Note: the PDK is modified. The flow below ran on ASAP7 with modified .lib files, in which the cells' delays, pin capacitances and power were randomly rescaled. The results are therefore not those of the original ASAP7. The other PDK files (.lef, .gds, wire RC) are unchanged.

==> src/rtl/mac_result_quantizer.sv <==
`default_nettype none
// ============================================================================
// Module   : mac_result_quantizer
// Brief    : Rounds, shifts and saturates MAC accumulator samples, queues the
//            results in a small FIFO drained over valid/ready, sticky status.
// Revision : 1.0 - initial release
// ============================================================================
module mac_result_quantizer #(
  parameter int ACC_W = 24,
  parameter int OUT_W = 8,
  parameter int SHIFT = 8,
  parameter int DEPTH = 4
) (
  input  logic             clk,
  input  logic             rst,
  input  logic             sample,
  input  logic [ACC_W-1:0] acc_in,
  output logic [OUT_W-1:0] out_data,
  output logic             out_valid,
  input  logic             out_ready,
  output logic             fifo_full,
  output logic             sat_flag,
  output logic [7:0]       drop_cnt,
  input  logic             clr_flags
);

  localparam int               c_aw      = $clog2(DEPTH);
  localparam logic [ACC_W:0]   c_half    = (ACC_W+1)'(1) << (SHIFT-1);
  localparam logic [ACC_W:0]   c_sat_lim = (ACC_W+1)'((2**OUT_W) - 1);
  localparam logic [c_aw:0]    c_depth   = (c_aw+1)'(DEPTH);
  localparam logic [7:0]       c_drop_max = 8'hFF;

  // Stage 1: round-half-up and shift, one extra bit so the add cannot wrap
  logic [ACC_W:0]   w_sum;
  logic [ACC_W:0]   w_rnd;
  logic             r_s1_v;
  logic [ACC_W:0]   r_s1_r;

  assign w_sum = {1'b0, acc_in} + c_half;
  assign w_rnd = w_sum >> SHIFT;

  always_ff @(posedge clk or posedge rst) begin
    if (rst) begin
      r_s1_v <= 1'b0;
      r_s1_r <= '0;
    end else begin
      r_s1_v <= sample;
      if (sample) begin
        r_s1_r <= w_rnd;
      end
    end
  end

  // Stage 2: saturate and push into the FIFO
  logic             w_over;
  logic [OUT_W-1:0] w_q;
  logic             w_sat_ev;
  logic             w_pop;
  logic             w_accept;
  logic             w_drop_ev;

  logic [OUT_W-1:0] r_mem [DEPTH];
  logic [c_aw-1:0]  r_wr_ptr;
  logic [c_aw-1:0]  r_rd_ptr;
  logic [c_aw:0]    r_count;
  logic [OUT_W-1:0] r_last;
  logic             r_sat;
  logic [7:0]       r_drop;

  assign w_over    = (r_s1_r > c_sat_lim);
  assign w_q       = w_over ? {OUT_W{1'b1}} : r_s1_r[OUT_W-1:0];
  assign w_sat_ev  = r_s1_v && w_over;
  assign w_pop     = (r_count != '0) && out_ready;
  // A full FIFO still accepts when the head leaves on the same edge
  assign w_accept  = r_s1_v && ((r_count != c_depth) || w_pop);
  assign w_drop_ev = r_s1_v && !w_accept;

  always_ff @(posedge clk) begin
    if (w_accept) begin
      r_mem[r_wr_ptr] <= w_q;
    end
  end

  always_ff @(posedge clk or posedge rst) begin
    if (rst) begin
      r_wr_ptr <= '0;
      r_rd_ptr <= '0;
      r_count  <= '0;
      r_last   <= '0;
    end else begin
      if (w_accept) begin
        r_wr_ptr <= r_wr_ptr + 1'b1;
      end
      if (w_pop) begin
        r_rd_ptr <= r_rd_ptr + 1'b1;
        r_last   <= r_mem[r_rd_ptr];
      end
      case ({w_accept, w_pop})
        2'b10:   r_count <= r_count + 1'b1;
        2'b01:   r_count <= r_count - 1'b1;
        default: r_count <= r_count;
      endcase
    end
  end

  // Sticky status: a same-edge event takes priority over the clear
  always_ff @(posedge clk or posedge rst) begin
    if (rst) begin
      r_sat  <= 1'b0;
      r_drop <= '0;
    end else begin
      if (w_sat_ev) begin
        r_sat <= 1'b1;
      end else if (clr_flags) begin
        r_sat <= 1'b0;
      end
      if (w_drop_ev) begin
        if (clr_flags) begin
          r_drop <= 8'd1;
        end else if (r_drop != c_drop_max) begin
          r_drop <= r_drop + 8'd1;
        end
      end else if (clr_flags) begin
        r_drop <= '0;
      end
    end
  end

  assign out_valid = (r_count != '0);
  assign out_data  = out_valid ? r_mem[r_rd_ptr] : r_last;
  assign fifo_full = (r_count == c_depth);
  assign sat_flag  = r_sat;
  assign drop_cnt  = r_drop;

endmodule
`default_nettype wire
==> config.mk <==
export PLATFORM = asap7
export DESIGN_NAME = mac_result_quantizer
export DESIGN_NICKNAME = d
export VERILOG_FILES = /design/src/rtl/mac_result_quantizer.sv
export SDC_FILE = /design/constraint.sdc
export NUM_CORES = 1
export LEC_CHECK = 0
export BC_NLDM_LIB_FILES = /design/modified/asap7sc7p5t_AO_RVT_FF_nldm_211120.lib /design/modified/asap7sc7p5t_INVBUF_RVT_FF_nldm_220122.lib /design/modified/asap7sc7p5t_OA_RVT_FF_nldm_211120.lib /design/modified/asap7sc7p5t_SIMPLE_RVT_FF_nldm_211120.lib /design/modified/asap7sc7p5t_SEQ_RVT_FF_nldm_220123.lib
export BUFFER_PORTS_ARGS = -buffer_cell BUFx2_ASAP7_75t_R
export CAP_MARGIN = 5
export CORE_ASPECT_RATIO = 1.2
export CORE_MARGIN = 1
export CORE_UTILIZATION = 45
export CORNER = BC
export DETAILED_ROUTE_END_ITERATION = 6
export GPL_TIMING_DRIVEN = 1
export PLACE_DENSITY = 0.66
export SLEW_MARGIN = 20
export SYNTH_ARGS = -nofsm -noshare
export SYNTH_HDL_FRONTEND = slang
export SYNTH_SLANG_ARGS = --single-unit
==> constraint.sdc <==
# times in ps, capacitances in fF
create_clock -name clk -period 250 [get_ports clk]
set_input_delay 0 -clock clk [delete_from_list [all_inputs] [get_ports clk]]
set_output_delay 0 -clock clk [all_outputs]
set_load 2 [all_outputs]
==> asap7_excerpts/config.mk <==
# Some lines of asap7/config.mk
# The design's config.mk overrides what is set with ?=.
export DONT_USE_CELLS          = *x1p*_ASAP7* *xp*_ASAP7*
export DONT_USE_CELLS          += SDF* ICG*
export IO_PLACER_H             ?= M4
export IO_PLACER_V             ?= M5
export PLACE_DENSITY ?= 0.60
export MIN_ROUTING_LAYER       ?= M2
export MIN_CLK_ROUTING_LAYER   ?= M4
export MAX_ROUTING_LAYER       ?= M7
==> asap7_excerpts/tech.lef <==
# Some lines of asap7/lef/asap7_tech_1x_201209.lef
LAYER M2
  TYPE ROUTING ;
  DIRECTION HORIZONTAL ;
  WIDTH 0.018 ;
  PITCH 0.045 0.036 ;
END M2
LAYER M3
  TYPE ROUTING ;
  DIRECTION VERTICAL ;
  PITCH 0.036 ;
  WIDTH 0.018 ;
END M3
LAYER M4
  TYPE ROUTING ;
  DIRECTION HORIZONTAL ;
  PITCH 0.048 ;
  WIDTH 0.024 ;
END M4
LAYER M5
  TYPE ROUTING ;
  DIRECTION VERTICAL ;
  PITCH 0.048 ;
  WIDTH 0.024 ;
END M5
LAYER M6
  TYPE ROUTING ;
  DIRECTION HORIZONTAL ;
  PITCH 0.064 ;
  WIDTH 0.032 ;
END M6
LAYER M7
  TYPE ROUTING ;
  DIRECTION VERTICAL ;
  PITCH 0.064 ;
  WIDTH 0.032 ;
  TYPE ROUTING ;
  DIRECTION VERTICAL ;
END M7
# Some lines of asap7/lef/asap7sc7p5t_28_R_1x_220121a.lef
SITE asap7sc7p5t
  CLASS CORE ;
  SIZE 0.054 BY 0.270 ;
END asap7sc7p5t
==> asap7_excerpts/setRC.tcl <==
# Some lines of asap7/setRC.tcl
# kohm/um and fF/um, for estimates until the routed wires are extracted.
set_layer_rc -layer M2 -resistance 4.62311E-02 -capacitance 1.84542E-01
set_layer_rc -layer M3 -resistance 3.63251E-02 -capacitance 1.53955E-01
set_layer_rc -layer M4 -resistance 2.03083E-02 -capacitance 1.89434E-01
set_layer_rc -layer M5 -resistance 1.93005E-02 -capacitance 1.71593E-01
set_layer_rc -layer M6 -resistance 1.18619E-02 -capacitance 1.76146E-01
set_layer_rc -layer M7 -resistance 1.25311E-02 -capacitance 1.47030E-01
set_wire_rc -signal -resistance 3.23151E-02 -capacitance 1.73323E-01
set_wire_rc -clock -resistance 5.13971E-02 -capacitance 1.44549E-01
==> asap7_excerpts/modified/cells.lib <==
/* Modified .lib (not the original ASAP7 values) */
/* Excerpt of the modified library that the flow read. It holds, for a selection of cell families,
   the type with the most total area after synthesis (run 1). Some cells of the worst setup path
   after synthesis (run 1) are included. Some of that path's arcs have their delay table, with only
   the index points near the path's slews and loads. Further tables are examples, with their first
   few index points only. All files have the units and conditions of the first. Other cells,
   attributes and tables are omitted. */
/* /design/modified/asap7sc7p5t_AO_RVT_FF_nldm_211120.lib (modified) */
library (asap7sc7p5t_AO_RVT_FF_nldm_211120) {
  delay_model : table_lookup;
  capacitive_load_unit (1,ff);
  leakage_power_unit : "1pW";
  time_unit : "1ps";
  voltage_unit : "1V";
  input_threshold_pct_fall : 50;
  input_threshold_pct_rise : 50;
  nom_voltage : 0.77;
  output_threshold_pct_fall : 50;
  output_threshold_pct_rise : 50;
  slew_lower_threshold_pct_fall : 10;
  slew_lower_threshold_pct_rise : 10;
  slew_upper_threshold_pct_fall : 90;
  slew_upper_threshold_pct_rise : 90;
  lu_table_template (delay_template_7x7_x1) {
    variable_1 : input_net_transition;
    variable_2 : total_output_net_capacitance;
  }
  cell (AOI21x1_ASAP7_75t_R) {
    area : 0.11664;
    leakage_power () {
      value : 70.2896;
    }
    pin (Y) {
      direction : output;
      function : "(!A1 * !B) + (!A2 * !B)";
      timing () {
        related_pin : "A1";
        timing_sense : negative_unate;
        timing_type : combinational;
        cell_rise (delay_template_7x7_x1) {
          index_1 ("5, 10, 20");
          index_2 ("0.36, 0.72");
          values ( \
            "4.05834, 4.76297", \
            "4.69768, 5.48102", \
            "5.5724, 6.47438" \
          );
        }
      }
    }
    pin (A1) {
      direction : input;
      capacitance : 1.1654;
    }
    pin (A2) {
      direction : input;
      capacitance : 1.02438;
    }
    pin (B) {
      direction : input;
      capacitance : 1.16712;
    }
  }
}
/* /design/modified/asap7sc7p5t_INVBUF_RVT_FF_nldm_220122.lib (modified) */
library (asap7sc7p5t_INVBUF_RVT_FF_nldm_211120) {
  lu_table_template (delay_template_7x7_x1) {
    variable_1 : input_net_transition;
    variable_2 : total_output_net_capacitance;
  }
  cell (BUFx2_ASAP7_75t_R) {
    area : 0.0729;
    leakage_power () {
      value : 71.3225;
    }
    pin (Y) {
      direction : output;
      function : "A";
    }
    pin (A) {
      direction : input;
      capacitance : 0.542419;
    }
  }
  cell (BUFx3_ASAP7_75t_R) {
    area : 0.08748;
    pin (Y) {
      direction : output;
      function : "A";
      timing () {
        related_pin : "A";
        timing_sense : positive_unate;
        timing_type : combinational;
        cell_rise (delay_template_7x7_x1) {
          index_1 ("5, 10, 20");
          index_2 ("1.44, 2.88");
          values ( \
            "11.0191, 12.6072", \
            "12.4714, 14.0387", \
            "15.0342, 16.6202" \
          );
        }
        cell_fall (delay_template_7x7_x1) {
          index_1 ("5, 10, 20, 40");
          index_2 ("2.88, 5.76");
          values ( \
            "13.0964, 15.677", \
            "14.6308, 17.2049", \
            "17.5572, 20.1362", \
            "22.0338, 24.7272" \
          );
        }
      }
    }
    pin (A) {
      direction : input;
      capacitance : 0.651902;
    }
  }
  cell (INVx1_ASAP7_75t_R) {
    area : 0.04374;
    leakage_power () {
      value : 13.0465;
    }
    pin (Y) {
      direction : output;
      function : "!A";
      timing () {
        related_pin : "A";
        timing_sense : negative_unate;
        timing_type : combinational;
        cell_rise (delay_template_7x7_x1) {
          index_1 ("5, 10");
          index_2 ("0.72, 1.44, 2.88");
          values ( \
            "3.86104, 5.32916, 8.20395", \
            "4.9598, 6.57931, 9.44115" \
          );
        }
      }
    }
    pin (A) {
      direction : input;
      capacitance : 0.738413;
    }
  }
}
/* /design/modified/asap7sc7p5t_OA_RVT_FF_nldm_211120.lib (modified) */
library (asap7sc7p5t_OA_RVT_FF_nldm_211120) {
  lu_table_template (delay_template_7x7_x1) {
    variable_1 : input_net_transition;
    variable_2 : total_output_net_capacitance;
  }
  power_lut_template (power_template_7x7_x1) {
    variable_1 : input_transition_time;
    variable_2 : total_output_net_capacitance;
  }
  cell (OA211x2_ASAP7_75t_R) {
    area : 0.11664;
    pin (Y) {
      direction : output;
      function : "(A1 * B * C) + (A2 * B * C)";
      timing () {
        related_pin : "A2";
        timing_sense : positive_unate;
        timing_type : combinational;
        cell_rise (delay_template_7x7_x1) {
          index_1 ("5, 10, 20");
          index_2 ("1.44, 2.88");
          values ( \
            "24.3953, 28.1429", \
            "25.9456, 29.6361", \
            "29.5994, 33.2648" \
          );
        }
      }
    }
    pin (A1) {
      direction : input;
      capacitance : 0.400463;
    }
    pin (A2) {
      direction : input;
      capacitance : 0.42211;
    }
    pin (B) {
      direction : input;
      capacitance : 0.323393;
    }
    pin (C) {
      direction : input;
      capacitance : 0.330973;
    }
  }
  cell (OA21x2_ASAP7_75t_R) {
    area : 0.10206;
    leakage_power () {
      value : 61.5644;
    }
    pin (Y) {
      direction : output;
      function : "(A1 * B) + (A2 * B)";
      internal_power () {
        related_pin : "B";
        when : "(!A1 * A2)";
        rise_power (power_template_7x7_x1) {
          index_1 ("5, 10, 20");
          index_2 ("1.44, 2.88, 5.76");
          values ( \
            "0.150348, 0.157306, 0.165059", \
            "0.146263, 0.152759, 0.160924", \
            "0.142969, 0.147618, 0.150481" \
          );
        }
      }
    }
    pin (A1) {
      direction : input;
      capacitance : 0.457584;
    }
    pin (A2) {
      direction : input;
      capacitance : 0.479883;
    }
    pin (B) {
      direction : input;
      capacitance : 0.470878;
    }
  }
}
/* /design/modified/asap7sc7p5t_SIMPLE_RVT_FF_nldm_211120.lib (modified) */
library (asap7sc7p5t_SIMPLE_RVT_FF_nldm_250407) {
  lu_table_template (delay_template_7x7) {
    variable_1 : input_net_transition;
    variable_2 : total_output_net_capacitance;
  }
  power_lut_template (power_template_7x7) {
    variable_1 : input_transition_time;
    variable_2 : total_output_net_capacitance;
  }
  cell (AND4x1_ASAP7_75t_R) {
    area : 0.10206;
    cell_leakage_power : 26.1651;
    leakage_power () {
      value : 26.1651;
    }
    pin (Y) {
      direction : output;
      function : "(A * B * C * D)";
      timing () {
        related_pin : "A";
        timing_sense : positive_unate;
        timing_type : combinational;
        cell_rise (delay_template_7x7) {
          index_1 ("5, 10, 20");
          index_2 ("0.72, 1.44");
          values ( \
            "18.0826, 20.8236", \
            "19.1823, 21.9221", \
            "21.6439, 24.3713" \
          );
        }
      }
      internal_power () {
        related_pin : "D";
        rise_power (power_template_7x7) {
          index_1 ("5, 10, 20");
          index_2 ("0.72, 1.44, 2.88");
          values ( \
            "0.265206, 0.27023, 0.278518", \
            "0.258389, 0.263317, 0.271271", \
            "0.251158, 0.255414, 0.262636" \
          );
        }
      }
    }
    pin (A) {
      direction : input;
      capacitance : 0.519496;
    }
    pin (B) {
      direction : input;
      capacitance : 0.484949;
    }
    pin (C) {
      direction : input;
      capacitance : 0.483568;
    }
    pin (D) {
      direction : input;
      capacitance : 0.497744;
    }
  }
  cell (NAND2x1_ASAP7_75t_R) {
    area : 0.08748;
    cell_leakage_power : 33.5905;
    leakage_power () {
      value : 33.5905;
    }
    pin (Y) {
      direction : output;
      function : "(!A) + (!B)";
      timing () {
        related_pin : "A";
        timing_sense : negative_unate;
        timing_type : combinational;
        cell_rise (delay_template_7x7) {
          index_1 ("5, 10, 20, 40");
          index_2 ("0.72, 1.44, 2.88");
          values ( \
            "9.38348, 11.8062, 16.5157", \
            "11.3667, 13.8039, 18.5454", \
            "14.8761, 17.776, 22.7044", \
            "19.9559, 23.6828, 30.1044" \
          );
        }
      }
    }
    pin (A) {
      direction : input;
      capacitance : 0.992662;
    }
    pin (B) {
      direction : input;
      capacitance : 0.994106;
    }
  }
  cell (NOR2x1_ASAP7_75t_R) {
    area : 0.08748;
    cell_leakage_power : 19.7253;
    leakage_power () {
      value : 19.7253;
    }
    pin (Y) {
      direction : output;
      function : "(!A * !B)";
      timing () {
        related_pin : "A";
        timing_sense : negative_unate;
        timing_type : combinational;
        cell_rise (delay_template_7x7) {
          index_1 ("5, 10");
          index_2 ("0.72, 1.44");
          values ( \
            "6.86443, 8.7756", \
            "8.09743, 10.0696" \
          );
        }
      }
    }
    pin (A) {
      direction : input;
      capacitance : 1.01318;
    }
    pin (B) {
      direction : input;
      capacitance : 1.0269;
    }
  }
  cell (OR2x6_ASAP7_75t_R) {
    area : 0.17496;
    pin (Y) {
      direction : output;
      function : "(A) + (B)";
      timing () {
        related_pin : "A";
        timing_sense : positive_unate;
        timing_type : combinational;
        cell_fall (delay_template_7x7) {
          index_1 ("10, 20");
          index_2 ("2.88, 5.76");
          values ( \
            "23.9018, 26.3629", \
            "27.7178, 30.1616" \
          );
        }
      }
    }
    pin (A) {
      direction : input;
      capacitance : 0.912627;
    }
    pin (B) {
      direction : input;
      capacitance : 0.908732;
    }
  }
  cell (OR3x1_ASAP7_75t_R) {
    area : 0.08748;
    cell_leakage_power : 32.0349;
    leakage_power () {
      value : 32.0349;
    }
    pin (Y) {
      direction : output;
      function : "(A) + (B) + (C)";
    }
    pin (A) {
      direction : input;
      capacitance : 0.53603;
    }
    pin (B) {
      direction : input;
      capacitance : 0.502813;
    }
    pin (C) {
      direction : input;
      capacitance : 0.52994;
    }
  }
  cell (TIEHIx1_ASAP7_75t_R) {
    area : 0.04374;
    cell_leakage_power : 0.397829;
    leakage_power () {
      value : 0.397829;
    }
    pin (H) {
      direction : output;
      function : "1";
    }
  }
  cell (XOR2x2_ASAP7_75t_R) {
    area : 0.16038;
    cell_leakage_power : 115.136;
    leakage_power () {
      value : 115.136;
    }
    pin (Y) {
      direction : output;
      function : "(A * !B) + (!A * B)";
      timing () {
        related_pin : "A";
        timing_sense : non_unate;
        timing_type : combinational;
        cell_rise (delay_template_7x7) {
          index_1 ("5, 10, 20");
          index_2 ("1.44, 2.88");
          values ( \
            "23.7056, 26.3587", \
            "25.2114, 27.8687", \
            "27.8302, 30.4898" \
          );
        }
      }
    }
    pin (A) {
      direction : input;
      capacitance : 0.965951;
    }
    pin (B) {
      direction : input;
      capacitance : 1.04929;
    }
  }
}
/* /design/modified/asap7sc7p5t_SEQ_RVT_FF_nldm_220123.lib (modified) */
library (asap7sc7p5t_SEQ_RVT_FF_nldm_220123) {
  lu_table_template (delay_template_7x7) {
    variable_1 : input_net_transition;
    variable_2 : total_output_net_capacitance;
  }
  power_lut_template (passive_power_template_7x1) {
    variable_1 : input_transition_time;
  }
  cell (DFFASRHQNx1_ASAP7_75t_R) {
    area : 0.37908;
    leakage_power () {
      value : 110.589;
    }
    pin (QN) {
      direction : output;
      function : "IQN";
      timing () {
        related_pin : "CLK";
        timing_sense : non_unate;
        timing_type : rising_edge;
        cell_fall (delay_template_7x7) {
          index_1 ("5, 10");
          index_2 ("0.72, 1.44, 2.88");
          values ( \
            "37.6181, 41.6539, 48.1593", \
            "39.1962, 43.2372, 49.7433" \
          );
        }
      }
    }
    pin (CLK) {
      direction : input;
      capacitance : 0.422648;
      internal_power () {
        when : "(!D * !RESETN * !SETN * !QN)";
        rise_power (passive_power_template_7x1) {
          index_1 ("5, 10, 20");
          values ( \
            "0.257565, 0.253838, 0.250228" \
          );
        }
      }
    }
    pin (D) {
      direction : input;
      capacitance : 0.52368;
    }
    pin (RESETN) {
      direction : input;
      capacitance : 0.674444;
    }
    pin (SETN) {
      direction : input;
      capacitance : 0.978146;
    }
    ff (IQN,IQNN) {
      clear : "!SETN";
      clocked_on : "CLK";
      next_state : "!D";
      preset : "!RESETN";
    }
  }
}
Results with the modified .lib:
## Yosys cells after proc, flatten, opt, wreduce, memory -nomap -nowiden

Memory sizes are Yosys's and may differ from the RTL's.
Cells that the tools add are included.

| storage, ports and cells | value |
|---|---|
| register bits after elaboration | 42 |
| latch bits | 0 |
| memory bits (writable) | 32 |
| bits in read-only memories | 0 |
| input port bits | 29 |
| output and inout bits | 19 |
| word-level logic and storage cells | 44 |
| memories kept | 1 |

| cells by class | value |
|---|---|
| $add $sub $neg | 6 |
| multiply operators | 0 |
| div/mod/pow operators | 0 |
| order comparisons | 1 |
| equality and inequality tests | 5 |
| shift operators | 0 |
| multiplexer cells | 11 |
| bitwise operators | 0 |
| reduce and logical (&&, ||, !) cells | 12 |

Memories:

| memory | depth | width | read ports | clocked after Yosys merged registers in | wr ports | RTL line | text |
|---|---|---|---|---|---|---|---|
| r_mem | 4 | 8 | 1 | 0 | 1 | 62 | `logic [OUT_W-1:0] r_mem [DEPTH];` |

Operators by type and width:

| kind | number |
|---|---|
| $mux W8 | 6 |
| $add A24 B8 Y25 const B | 1 |
| $gt A17 B8 Y1 const B | 1 |
| $add A8 B1 Y8 const B | 1 |
| $ne A8 B8 Y1 const B | 1 |
| $reduce_bool A2 Y1 | 4 |
| $pmux W3 S2 | 1 |
| $add A2 B1 Y2 const B | 2 |
| $logic_and A1 B1 Y1 | 4 |
| $mux W1 | 4 |
| $add A3 B1 Y3 const B | 1 |
| $eq A3 B3 Y1 const B | 1 |
| $ne A3 B3 Y1 const B | 1 |
| $reduce_bool A3 Y1 | 1 |
| $sub A3 B1 Y3 const B | 1 |
| $eq A2 B1 Y1 const B | 1 |
| $eq A2 B2 Y1 const B | 1 |
| $reduce_and A2 Y1 | 1 |
| $logic_not A1 Y1 | 1 |
| $logic_or A1 B1 Y1 | 1 |

## Depth between registers and ports, before layout

Gate-level depths: netlist (run 1).

| depth | value |
|---|---|
| depth after elaboration | 8 |
| gate-level depth with buffers | 8 |
| gate-level depth less buffers | 5 |

## Least setup slack after synthesis (run 1)

No wires, ideal clock.

| timing path | value |
|---|---|
| path type | reg-to-reg |
| start | reg r_drop[0], in the netlist drop_cnt[0] |
| end | reg r_drop[5], in the netlist drop_cnt[5] |
| library setup time | 14.9 ps |
| data arrival time | 173.3 ps |
| required time | 235.1 ps |
| slack | 61.8 ps |
| stages on the path, launching flop included | 7 |
| path buffers | 2 |
| period minus slack after synthesis | 188.2 ps |
| cells stage by stage | DFFASRHQNx1 -> OR4x1 -> BUFx3 -> OR2x6 -> NAND2x1 -> OA211x2 -> BUFx3 |

| between the ends | value |
|---|---|
| longest elaborated chain between the ends | 4 |
| elaborated cells on any way between the ends | 7 |
| those cells by class | add/sub (1); eq/ne (1); mux (3); reduce/logical (2) |

Ends and longest elaborated chain:

| element | RTL line | text |
|---|---|---|
| start, declared | 68 | `logic [7:0] r_drop;` |
| start signal, assigned | 121 | `r_drop <= r_drop + 8'd1;` |
| $add A8 B1 Y8 | 121 |  |
| $mux W8 | 120 | `end else if (r_drop != c_drop_max) begin` |
| $mux W8 | 118 | `if (clr_flags) begin` |
| $mux W8 | 117 | `if (w_drop_ev) begin` |

Several ways; a longest one is shown, not always the timed one. The select of a mux whose other input is x is not followed.
A chain may end at the register's enable or synchronous reset.

## Worst setup path after layout (run 1)

| timing path | value |
|---|---|
| start | reg r_rd_ptr[0] |
| end | out out_data[7] |

| between the ends | value |
|---|---|
| longest elaborated chain between the ends | 2 |

Ends and longest elaborated chain:

| element | RTL line | text |
|---|---|---|
| start, declared | 64 | `logic [c_aw-1:0] r_rd_ptr;` |
| start signal, assigned | 95 | `r_rd_ptr <= r_rd_ptr + 1'b1;` |
| $mem_v2 Z4 W8 | -- |  |
| $mux W8 | 130 | `assign out_data = out_valid ? r_mem[r_rd_ptr] : r_last;` |
| end, declared | 18 | `output logic [OUT_W-1:0] out_data,` |

Every way passes these cells.

## Cells and area after synthesis (run 1), for the excerpt's cell types

Instances and area:

| cell | number | area of all instances (um^2) |
|---|---|---|
| DFFASRHQNx1 | 42 | 15.921 |
| OA21x2 | 39 | 3.980 |
| AND4x1 | 38 | 3.878 |
| AOI21x1 | 33 | 3.849 |
| NAND2x1 | 38 | 3.324 |
| OA211x2 | 16 | 1.866 |
| NOR2x1 | 21 | 1.837 |
| INVx1 | 37 | 1.618 |
| XOR2x2 | 10 | 1.604 |
| BUFx2 | 18 | 1.312 |
| BUFx3 | 12 | 1.050 |
| OR3x1 | 7 | 0.612 |
| OR2x6 | 1 | 0.175 |
| TIEHIx1 | 1 | 0.044 |
| other types (22) | 112 | 18.444 |
| total | 425 | 59.516 |

## Slew, load and delay along the worst setup path after synthesis (run 1)

No wires, ideal clock.

| launch | value |
|---|---|
| path type | reg-to-reg |
| clock arrival at the launching flip-flop | 0.0 ps |

Arc by arc:

| cell | pins | transitions | input transition (ps) | fanout | output load (fF) | cell delay (ps) |
|---|---|---|---|---|---|---|
| DFFASRHQNx1 | CLK -> QN | rise -> fall | 0.0 | 5 | 2.68 | 45.7 |
| OR4x1 | D -> Y | fall -> fall | 26.6 | 1 | 0.65 | 34.5 |
| BUFx3 | A -> Y | fall -> fall | 12.0 | 7 | 5.12 | 17.2 |
| OR2x6 | A -> Y | fall -> fall | 11.2 | 3 | 3.14 | 24.6 |
| NAND2x1 | A -> Y | fall -> rise | 10.2 | 3 | 1.27 | 13.3 |
| OA211x2 | A2 -> Y | rise -> rise | 17.1 | 1 | 0.65 | 26.5 |
| BUFx3 | A -> Y | rise -> rise | 10.2 | 1 | 0.52 | 11.5 |

| end of the path | value |
|---|---|
| data arrival time | 173.3 ps |
| required time | 235.1 ps |
| slack | 61.8 ps |

Results with the modified .lib:
==> metrics.md, run 1 <==
| Metric | Value |
|---|---|
| Final cell count without fillers | between 600 and 700 |
| Post-synthesis simple-gate area fraction | around 22% |
| Synth top cells by count | DFFASRHQNx1 (42), OA21x2 (39), AND4x1 (38), NAND2x1 (38), INVx1 (37) |
| Worst Path Arrival | approximately 220 ps |
| Switching Share | between 30% and 40% |
| Clock insertion delay at the later pin of the skew report | around 43 ps |
| Max stage delay on crit path | 41 ps |
| Clock power frac | 23.2% |
| Filler cells | just under 700 |
| Hold Fails Final Rpt | 0 |
| Maximum root-to-sink buffer count | 2 |
| DRC Markers | 0 |
| Post-route cell area | ~70 um2 |
| RSZ-0062 raised after global routing | no |
| Crit path kind | reg2out |
| Clk slew on worst S/H paths | ~15 ps |
| P_int | roughly 810 uW |
| Logic pwr share | a little under half |
| Die height | 14.6 um |
| Largest family of logic cells by synthesized area | compound AO/OA/AOI/OAI gates |
| GRT Total Usage | 7.24% |
| Area share of the largest cell type after synthesis | a little over a quarter |
| Num CTS Buffers | 9 |
| Dpl cells | between 500 and 600 |
| Cell taking the most area after synthesis | DFFASRHQNx1 |
| Area delta synth->final | 17.7% |
| P_leak | roughly 24 nW |
| Syn avg cell area | 0.140 um2 |
| Worst Hold Class | in2reg |
| IO Count | between 40 and 50 |
| Starting Density | a little under half |
| CP max stage cell | DFFASRHQNx1 |
| H-tree lvl count | 3 |
| Worst-margin pin slew | between 150 and 200 ps |
| Synth Register Bits | 74 |
| Max-slew violations | 0 |
| Final period utilization | 89.2% |
| Hpwl dp | 702 um |
| DRT iter0 DRCs | 77 |
| DR vias/cell | around 6.3 |
| Vias in the first global route | about 3800 |
| Crit start category | flop |
| Status | finished, final reports clean |
| Area contributors post-synth | DFFASRHQNx1 (27%), DFFHQNx1 (16%), OA21x2 (6.7%) |
| Mapped Area | 59.5 um2 |
| Count of different cell masters after synthesis | 36 |
| Post-Route WL | 1010 um |
| Drt wl/cell | ~1.6 um |
| Overflow after GRT | 0 |
| Die area | roughly 180 um2 |
| PostCTS Resize Cnt | 0 |
| Rows | 46 |
| Final worst setup slack | between 20 and 30 ps |
| Share of power burned in registers | a little under a third |
| Power Dens Cells | ~19000 mW/mm2 |
| Crit path max fanout | 34 |
| Post-Syn Instances | between 400 and 500 |
| Setup Viol. Count Final | 0 |
| Core box area | 129 um2 |
| Sw power | about 530 uW |
| Setup tns final | 0 ps |
| Max-cap viol count | 0 |
| Inserted Diodes | 0 |
| CP cell instances | BUFx3 > NAND2x1 > OA211x2 > AO21x1 > OA21x2 > BUFx2 |
| Total Power | between 1 and 1.5 mW |
| Worst hold margin | about 2.3 ps |
| Main synth FF type | DFFASRHQNx1 |
| Clock sink total | 74 |
| Largest net degree at the start of global routing | 43 |
| Final min period | around 220 ps |
| Post-DP Area | ~65 um2 |
| First-pass GRT wire length | between 1500 and 2000 um |
| Clock tree from TritonCTS | built |
| Core Util, Final | between 50% and 60% |
| Post-place setup slack | 47.8 ps |
| Fmax | 4480 MHz |
| Post-synthesis compound-gate area fraction | roughly a quarter |
| Root Driver | BUFx4 |
| Pre-Repair DR Iteration Count | 3 |
| Nets | 567 |
| YS warnings | 1 |
| Worst Skew | roughly 2.5 ps |
| Cell with the most instances after synthesis | DFFASRHQNx1 |
| Peak VDD IR | 12600 uV |
| RD Place Congestion | around 0.53 |
| DRT antenna net count | 0 |
| Element type at the critical path end | output port |
| Die W | approximately 12 um |
| Adder-cell share of the synthesized area | 0% |
| Synth async-reset ratio | 56.8% |
| Slew margin rel. | 48.2% |
| CP required | roughly 250 ps |
| Share of layout cells above drive strength 1 | approximately 36% |
| Xor-xnor portion of the synthesized cell area | 4.09% |
| Port Buf Inserts | 40 |
| DR vias | 3998 |
| Seq/Total Area, Yosys | ~42% |
[flip-flops by register name, summed over array words and instances, names as in the netlist]
name and cells:
r_count 3, drop_cnt 8, r_rd_ptr 2, sat_flag 1, r_s1_v 1, r_s1_r 17, r_mem 32, r_last 8
r_wr_ptr 2
[power by group through the flow]
stage / combinational, mW / sequential, mW / clock (mW)
after floorplan: 0.549 / 0.410 / 0
after global placement: 0.591 / 0.431 / 0
after detailed placement: 0.596 / 0.432 / 0
after CTS: 0.612 / 0.423 / 0.314
after global routing: 0.644 / 0.426 / 0.327
final: 0.608 / 0.422 / 0.310
[placed cells by master, fill, tap and decap left out, types with 2 or more instances in the layout]
master       count
INVx2            2
XOR2x2          10
AO31x2           2
OA21x2          39
OR4x1            6
NOR2x1          21
AND5x1           3
XNOR2x2          3
AND2x2           3
AOI211x1         2
OR3x1            7
BUFx2           88
OAI21x1          5
TIEHIx1         42
NAND2x2          5
BUFx4            9
XOR2x1           2
AO21x1          24
DFFHQNx1        32
OA211x2         16
BUFx3            7
DFFASRHQNx1     42
AND4x1          38
NAND2x1         38
AOI21x1         33
OR2x2            2
INVx1           37
AND3x1          12
[timing repair]
item	CTS	global route
hold endpoints to repair	63	0
setup buffers	0	0
hold buffers	48	0
[worst max-delay path, delay by kind of cell (launching register included)]
kind            cells  cell delay [ps]
compound gates      3               68
buf+inv             2               47
flops               1               41
simple gates        1               11
[logic make-up after synthesis]
| kind of cell | count (synthesis) |
|---|---|
| flops | 74 |
| xor+xnor | 15 |
| simple gates | 138 |
| other cells | 1 |
| buf+inv | 72 |
| compound gates | 125 |
[worst paths after layout]
check	start	to	cells past startpoint	slack [ps]
setup / recovery	r_rd_ptr[0]$_DFFE_PP0P_	out_data[7]	6	27
hold / removal	acc_in[22]	r_s1_r[15]$_DFFE_PP0P_	5	2
setup reg to reg	drop_cnt[2]$_DFFE_PP0P_	drop_cnt[7]$_DFFE_PP0P_	5	41
hold reg to reg	r_mem[1][2]$_DFFE_PP_	r_mem[1][2]$_DFFE_PP_	1	34
max in group asynchronous	rst	r_last[0]$_DFFE_PP0P_	3	217
min in group asynchronous	rst	drop_cnt[7]$_DFFE_PP0P_	3	5
[layer usage]
metal / GRT usage [%] / wire length (um) / part of all wire, % / vias up
M5: 3.09 / 32 / 3.2 / 0
M7: 0 / 0 / 0 / -
M3: 14.9 / 521 / 52 / 131
M2: 15.5 / 401 / 40 / 2182
M1: - / - / - / 1656
M4: 1.72 / 55 / 5.5 / 29
M6: 0 / 0 / 0 / 0
[cell type report]
cell class                 instances  area [um2]  share of cell area [%]
clock buffer                      12        1.76                    2.52
timing repair buffer              95        7.03                    10.0
inverter                          38        1.71                    2.43
tie                               42        1.84                    2.62
sequential                        74        25.3                    36.0
tap                               92        2.68                    3.83
clock inverter                     3       0.190                   0.271
multi-input combinational        278        29.6                    42.2
No activity file was read; power rests on OpenSTA's default activity.
==> run 2, diff against run 1 <==
- PLACE_DENSITY: 0.66 -> 0.64
Results with the modified .lib:
==> metrics.md, run 2 (synthesis gave the netlist of run 1 again) <==
| Metric | Value |
|---|---|
| Status | finished, final reports clean (unchanged) |
| Rows | 46 (unchanged) |
| Cts hold-fix bufs | 46 (was 48) |
| Worst hold margin | 1.70 ps (was 2.31 ps) |
| DRT antenna net count | 0 (unchanged) |
| Hold Fails Final Rpt | 0 (unchanged) |
| Crit path max fanout | 34 (unchanged) |
| Core box area | 129 um2 (unchanged) |
| Num CTS Buffers | 9 (unchanged) |
| Die W | 12.5 um (unchanged) |
| First-pass GRT wire length | 1700 um (was 1720 um) |
| RD Place Congestion | 0.532 (was 0.533) |
| FF-to-FF path depth | 5 (unchanged) |
| DR vias | 3999 (was 3998) |
| # Post-CTS Setup Buffers | 0 (unchanged) |
| Worst Path Arrival | 224 ps (was 223 ps) |
| Final period utilization | 89.5% (was 89.2%) |
| Power Dens Cells | 18800 mW/mm2 (was 19100 mW/mm2) |
| Inserted Diodes | 0 (unchanged) |
| Max-slew violations | 0 (unchanged) |
| Slew margin rel. | 46.8% (was 48.2%) |
| Register Area | 25.3 um2 (unchanged) |
| Port Buf Inserts | 40 (unchanged) |
| Reg-to-Reg Start | drop_cnt[0]$_DFFE_PP0P_ (was drop_cnt[2]$_DFFE_PP0P_) |
| HP Start | acc_in[19] (was acc_in[22]) |
| Share of layout cells above drive strength 1 | 36.0% (unchanged) |
| Dpl cells | 572 (was 571) |
| Reg with most FFs | r_mem (unchanged) |
| Starting Density | 46.0% (unchanged) |
| Core Util, Final | 54.0% (was 54.1%) |
| PostCTS Resize Cnt | 0 (unchanged) |
| Crit start category | flop (unchanged) |
| RR Endpoint | drop_cnt[7]$_DFFE_PP0P_ (unchanged) |
| Drt wl/cell | 1.57 um (was 1.59 um) |
| DR vias/cell | 6.31 (about the same) |
| Crit path kind | reg2out (unchanged) |
| IO Count | 48 (unchanged) |
| Die area | 182 um2 (unchanged) |
| Area delta synth->final | 17.4% (was 17.7%) |
| Most frequent cells in the layout | BUFx2 (89), DFFASRHQNx1 (42), TIEHIx1 (42) (was BUFx2 (88), DFFASRHQNx1 (42), TIEHIx1 (42)) |
| Final cell count without fillers | 634 (unchanged) |
| Maximum root-to-sink buffer count | 2 (unchanged) |
| Vias in the first global route | 3820 (was 3840) |
| Worst Hold Class | in2reg (unchanged) |
| Setup Viol. Count Final | 0 (unchanged) |
| Worst Skew | 2.16 ps (was 2.45 ps) |
| Clock insertion delay at the later pin of the skew report | 43 ps (about the same) |
| Nets | 567 (unchanged) |
| Setup tns final | 0 ps (unchanged) |
| P_leak | 24.3 nW (was 24.4 nW) |
| Max-cap viol count | 0 (unchanged) |
| Min-Delay Path Depth | 6 (was 5) |
| DRT iter0 DRCs | 53 (was 77) |
| Largest regs | r_mem: 32 flops, r_s1_r: 17 flops (unchanged) |
| Largest register FFs | 32 (unchanged) |
| Most common cell after layout, fill and taps aside | BUFx2 (unchanged) |
| Overflow after GRT | 0 (unchanged) |
| Root Driver | BUFx4 (unchanged) |
| Footprint of the multi-input gates | 29.6 um2 (unchanged) |
| Worst-margin pin slew | 170 ps (was 166 ps) |
| GRT Total Usage | 7.11% (was 7.24%) |
| Element type at the critical path end | output port (unchanged) |
| Filler cells | 680 (was 679) |
| RSZ-0062 raised after global routing | no (unchanged) |
| Final min period | 224 ps (was 223 ps) |
| Clock tree from TritonCTS | built (unchanged) |
| DRC Markers | 0 (unchanged) |
| Die height | 14.6 um (unchanged) |
| Largest net degree at the start of global routing | 43 (unchanged) |
| Peak VDD IR | 8650 uV (was 12600 uV) |
| Hold Crit Endpoint | r_s1_r[12]$_DFFE_PP0P_ (was r_s1_r[15]$_DFFE_PP0P_) |
| CP required | 250 ps (about the same) |
| H-tree lvl count | 3 (unchanged) |
| Pre-Repair DR Iteration Count | 3 (unchanged) |
| Fmax | 4470 MHz (was 4480 MHz) |
| R2r setup slk | 44 ps (was 41 ps) |
| Clk slew on worst S/H paths | 15 ps (about the same) |
| Post-Route WL | 993 um (was 1010 um) |
| Clock sink total | 74 (unchanged) |
| Hpwl dp | 693 um (was 702 um) |
run 2: changes by cell type in the layout (fill, tap and decap cells not counted), sizes merged:
cell and delta:
BUF +2, INV -2
run 2: metrics by stage:
stage / power (mW) / setup WS (ps) / area [um2]
floorplan: 0.959 / 61.8 / 61.3
global placement: 1.03 / 46.9 / 64.7
detailed placement: 1.03 / 45.7 / 64.7
CTS: 1.32 / 27.5 / 69.8
global route: 1.37 / 16.8 / 69.9
finish: 1.31 / 26.4 / 69.9
run 2: worst max-delay path, stage by stage, from the launching register on:
cell and delay, ps:
DFFASRHQNx1 41, BUFx3 31, NAND2x1 10, OA211x2 35, AO21x1 13, OA21x2 22
BUFx2 15
run 2: cell type report:
cell class	instances	share of cell area, %
inverter	38	2.44
sequential	74	36.2
clock inverter	1	0.0835
tap	92	3.84
clock buffer	14	2.40
tie	42	2.63
timing repair buffer	95	10.1
multi-input combinational	278	42.4
run 2: where the power goes:
group	switching (mW)	internal, mW	leakage, nW	total [mW]
logic	0.337	0.272	18.0	0.609
clock network	0.134	0.147	1.13	0.281
registers	0.0520	0.370	5.14	0.422
run 2: worst max-delay path by stage:
stage / startpoint / to / slack, ps / cells after the start
6_report: r_rd_ptr[0]$_DFFE_PP0P_ / out_data[3] / 26 / 6
4_1_cts: r_rd_ptr[1]$_DFFE_PP0P_ / out_data[3] / 27 / 5
3_5_place_dp: r_count[1]$_DFFE_PP0P_ / r_mem[2][3]$_DFFE_PP_ / 46 / 4
5_1_grt: r_rd_ptr[0]$_DFFE_PP0P_ / out_data[3] / 17 / 6
2_1_floorplan: drop_cnt[0]$_DFFE_PP0P_ / drop_cnt[5]$_DFFE_PP0P_ / 62 / 6
3_3_place_gp: r_count[1]$_DFFE_PP0P_ / r_mem[2][3]$_DFFE_PP_ / 47 / 4
run 2: routing by layer:
layer  global-route usage, %  wire length [um]  vias up
M7                         0                 0        -
M6                         0                 0        0
M5                      2.66                29        0
M3                      14.6               516      111
M1                         -                 -     1654
M2                      15.3               396     2206
M4                      2.08                50       28
==> run 3, diff against run 2 <==
- PLACE_DENSITY: 0.64 -> 0.65
Results with the modified .lib:
==> metrics.md, run 3 (synthesis gave the netlist of run 1 again) <==
| Metric | Value |
|---|---|
| Die W | 12.5 um (unchanged) |
| IO Count | 48 (unchanged) |
| Worst Path Arrival | 226 ps (was 224 ps) |
| Nets | 568 (was 567) |
| Element type at the critical path end | output port (unchanged) |
| GRT Total Usage | 7.36% (was 7.11%) |
| Crit path max fanout | 9 (was 34) |
| Crit start category | flop (unchanged) |
| Final worst setup slack | 23.5 ps (was 26.4 ps) |
| Most frequent cells in the layout | BUFx2 (92), DFFASRHQNx1 (42), TIEHIx1 (42) (was BUFx2 (89), DFFASRHQNx1 (42), TIEHIx1 (42)) |
| Hold Fails Final Rpt | 0 (unchanged) |
| Most common cell after layout, fill and taps aside | BUFx2 (unchanged) |
| Status | finished, final reports clean (unchanged) |
| First-pass GRT wire length | 1740 um (was 1700 um) |
| Fmax | 4420 MHz (was 4470 MHz) |
| Clock tree from TritonCTS | built (unchanged) |
| Worst Skew | 2.90 ps (was 2.16 ps) |
| RSZ-0062 raised after global routing | no (unchanged) |
| Maximum root-to-sink buffer count | 2 (unchanged) |
| RD Place Congestion | 0.527 (was 0.532) |
| Clock sink total | 74 (unchanged) |
| Max-slew violations | 0 (unchanged) |
| Port Buf Inserts | 40 (unchanged) |
| Filler cells | 685 (was 680) |
| Final period utilization | 90.6% (was 89.5%) |
| DR vias | 4049 (was 3999) |
| Root Driver | BUFx4 (unchanged) |
| Clk slew on worst S/H paths | 15 ps (about the same) |
| Final min period | 226 ps (was 224 ps) |
| Hpwl dp | 718 um (was 693 um) |
| Pre-Repair DR Iteration Count | 4 (was 3) |
| Largest net degree at the start of global routing | 43 (unchanged) |
| Max-cap viol count | 0 (unchanged) |
| Power Dens Cells | 18800 mW/mm2 (about the same) |
| Core Util, Final | 54.1% (was 54.0%) |
| H-tree lvl count | 3 (unchanged) |
| DRT antenna net count | 0 (unchanged) |
| Largest register FFs | 32 (unchanged) |
| Num CTS Buffers | 9 (unchanged) |
| DRT iter0 DRCs | 82 (was 53) |
| Vias in the first global route | 3904 (was 3820) |
| Inserted Diodes | 0 (unchanged) |
| DR vias/cell | 6.37 (was 6.31) |
| Rows | 46 (unchanged) |
| Overflow after GRT | 0 (unchanged) |
| Post-Route WL | 1030 um (was 993 um) |
| Die area | 182 um2 (unchanged) |
| # Post-CTS Setup Buffers | 0 (unchanged) |
| Worst hold margin | 2.07 ps (was 1.70 ps) |
| CP required | 250 ps (about the same) |
| Post-place setup slack | 39.6 ps (was 45.7 ps) |
| Share of layout cells above drive strength 1 | 36.2% (was 36.0%) |
| Peak VDD IR | 7760 uV (was 8650 uV) |
| Setup tns final | 0 ps (unchanged) |
| Area delta synth->final | 17.6% (was 17.4%) |
| R2r setup slk | 41 ps (was 44 ps) |
| Worst-margin pin slew | 174 ps (was 170 ps) |
| P_leak | 24.2 nW (was 24.3 nW) |
| Drt wl/cell | 1.61 um (was 1.57 um) |
| Slew margin rel. | 45.5% (was 46.8%) |
| Die height | 14.6 um (unchanged) |
| DRC Markers | 0 (unchanged) |
| Clock insertion delay at the later pin of the skew report | 43 ps (about the same) |
| Starting Density | 46.0% (unchanged) |
| Crit path kind | reg2out (unchanged) |
| Core box area | 129 um2 (unchanged) |
| Worst Hold Class | in2reg (unchanged) |
| Largest regs | r_mem: 32 flops, r_s1_r: 17 flops (unchanged) |
| Reg with most FFs | r_mem (unchanged) |
| Total Power | 1.31 mW (about the same) |
| Setup Viol. Count Final | 0 (unchanged) |
-- run 3: cell types whose count changed in the layout (fill, tap and decap cells not counted), sizes merged --
cell,previous run,this run
BUF,109,111
-- run 3: final timing paths --
path	end	startpoint	cells after the start
max in group asynchronous	r_last[6]$_DFFE_PP0P_	rst	3
min reg2reg	r_mem[2][1]$_DFFE_PP_	r_mem[2][1]$_DFFE_PP_	1
max	out_data[6]	r_rd_ptr[1]$_DFFE_PP0P_	5
min	r_s1_r[12]$_DFFE_PP0P_	acc_in[19]	5
max reg2reg	r_mem[0][7]$_DFFE_PP_	r_count[2]$_DFFE_PP0P_	4
min in group asynchronous	r_s1_r[12]$_DFFE_PP0P_	rst	3
-- run 3: per-layer routing --
layer / routed length [um] / vias to the layer above / share of wire [%] / track usage (%)
M1: - / 1657 / - / -
M2: 402 / 2243 / 39 / 15.8
M3: 537 / 118 / 52 / 15.3
M4: 54 / 31 / 5.3 / 1.72
M5: 32 / 0 / 3.1 / 3.07
M6: 0 / 0 / 0 / 0
M7: 0 / - / 0 / 0
-- run 3: worst max-delay path: stages, from the launching register on --
cell and delay [ps]:
DFFASRHQNx1 66, INVx1 21, OA211x2 45, AO21x1 13, OA21x2 21, BUFx2 15
-- run 3: what timing repair did --
action | in CTS | in global routing
hold endpoints to repair | 62 | 2
resized for setup | 0 | 0
hold buffers | 47 | 2
-- run 3: layout make-up --
cell class | instances | area (um2) | share of cell area (%)
tie cells | 42 | 1.84 | 2.63
clock buffers | 15 | 1.72 | 2.46
flip-flops and latches | 74 | 25.3 | 36.1
multi-input cells | 278 | 29.6 | 42.3
clock inverters | 1 | 0.0729 | 0.104
well taps | 92 | 2.68 | 3.83
inverters | 38 | 1.71 | 2.44
repair buffers | 96 | 7.10 | 10.1
-- run 3: per-stage QoR --
step | area, um2 | instances
after floorplan | 61.3 | 466
after global placement | 64.6 | 571
after detailed placement | 64.6 | 571
after CTS | 69.8 | 634
after global routing | 70.0 | 636
final | 70.0 | 636
-- run 3: power breakdown --
group | switching [mW] | total [mW] | internal (mW)
Combinational | 0.334 | 0.604 | 0.271
Clock | 0.134 | 0.282 | 0.148
Sequential | 0.0574 | 0.428 | 0.370
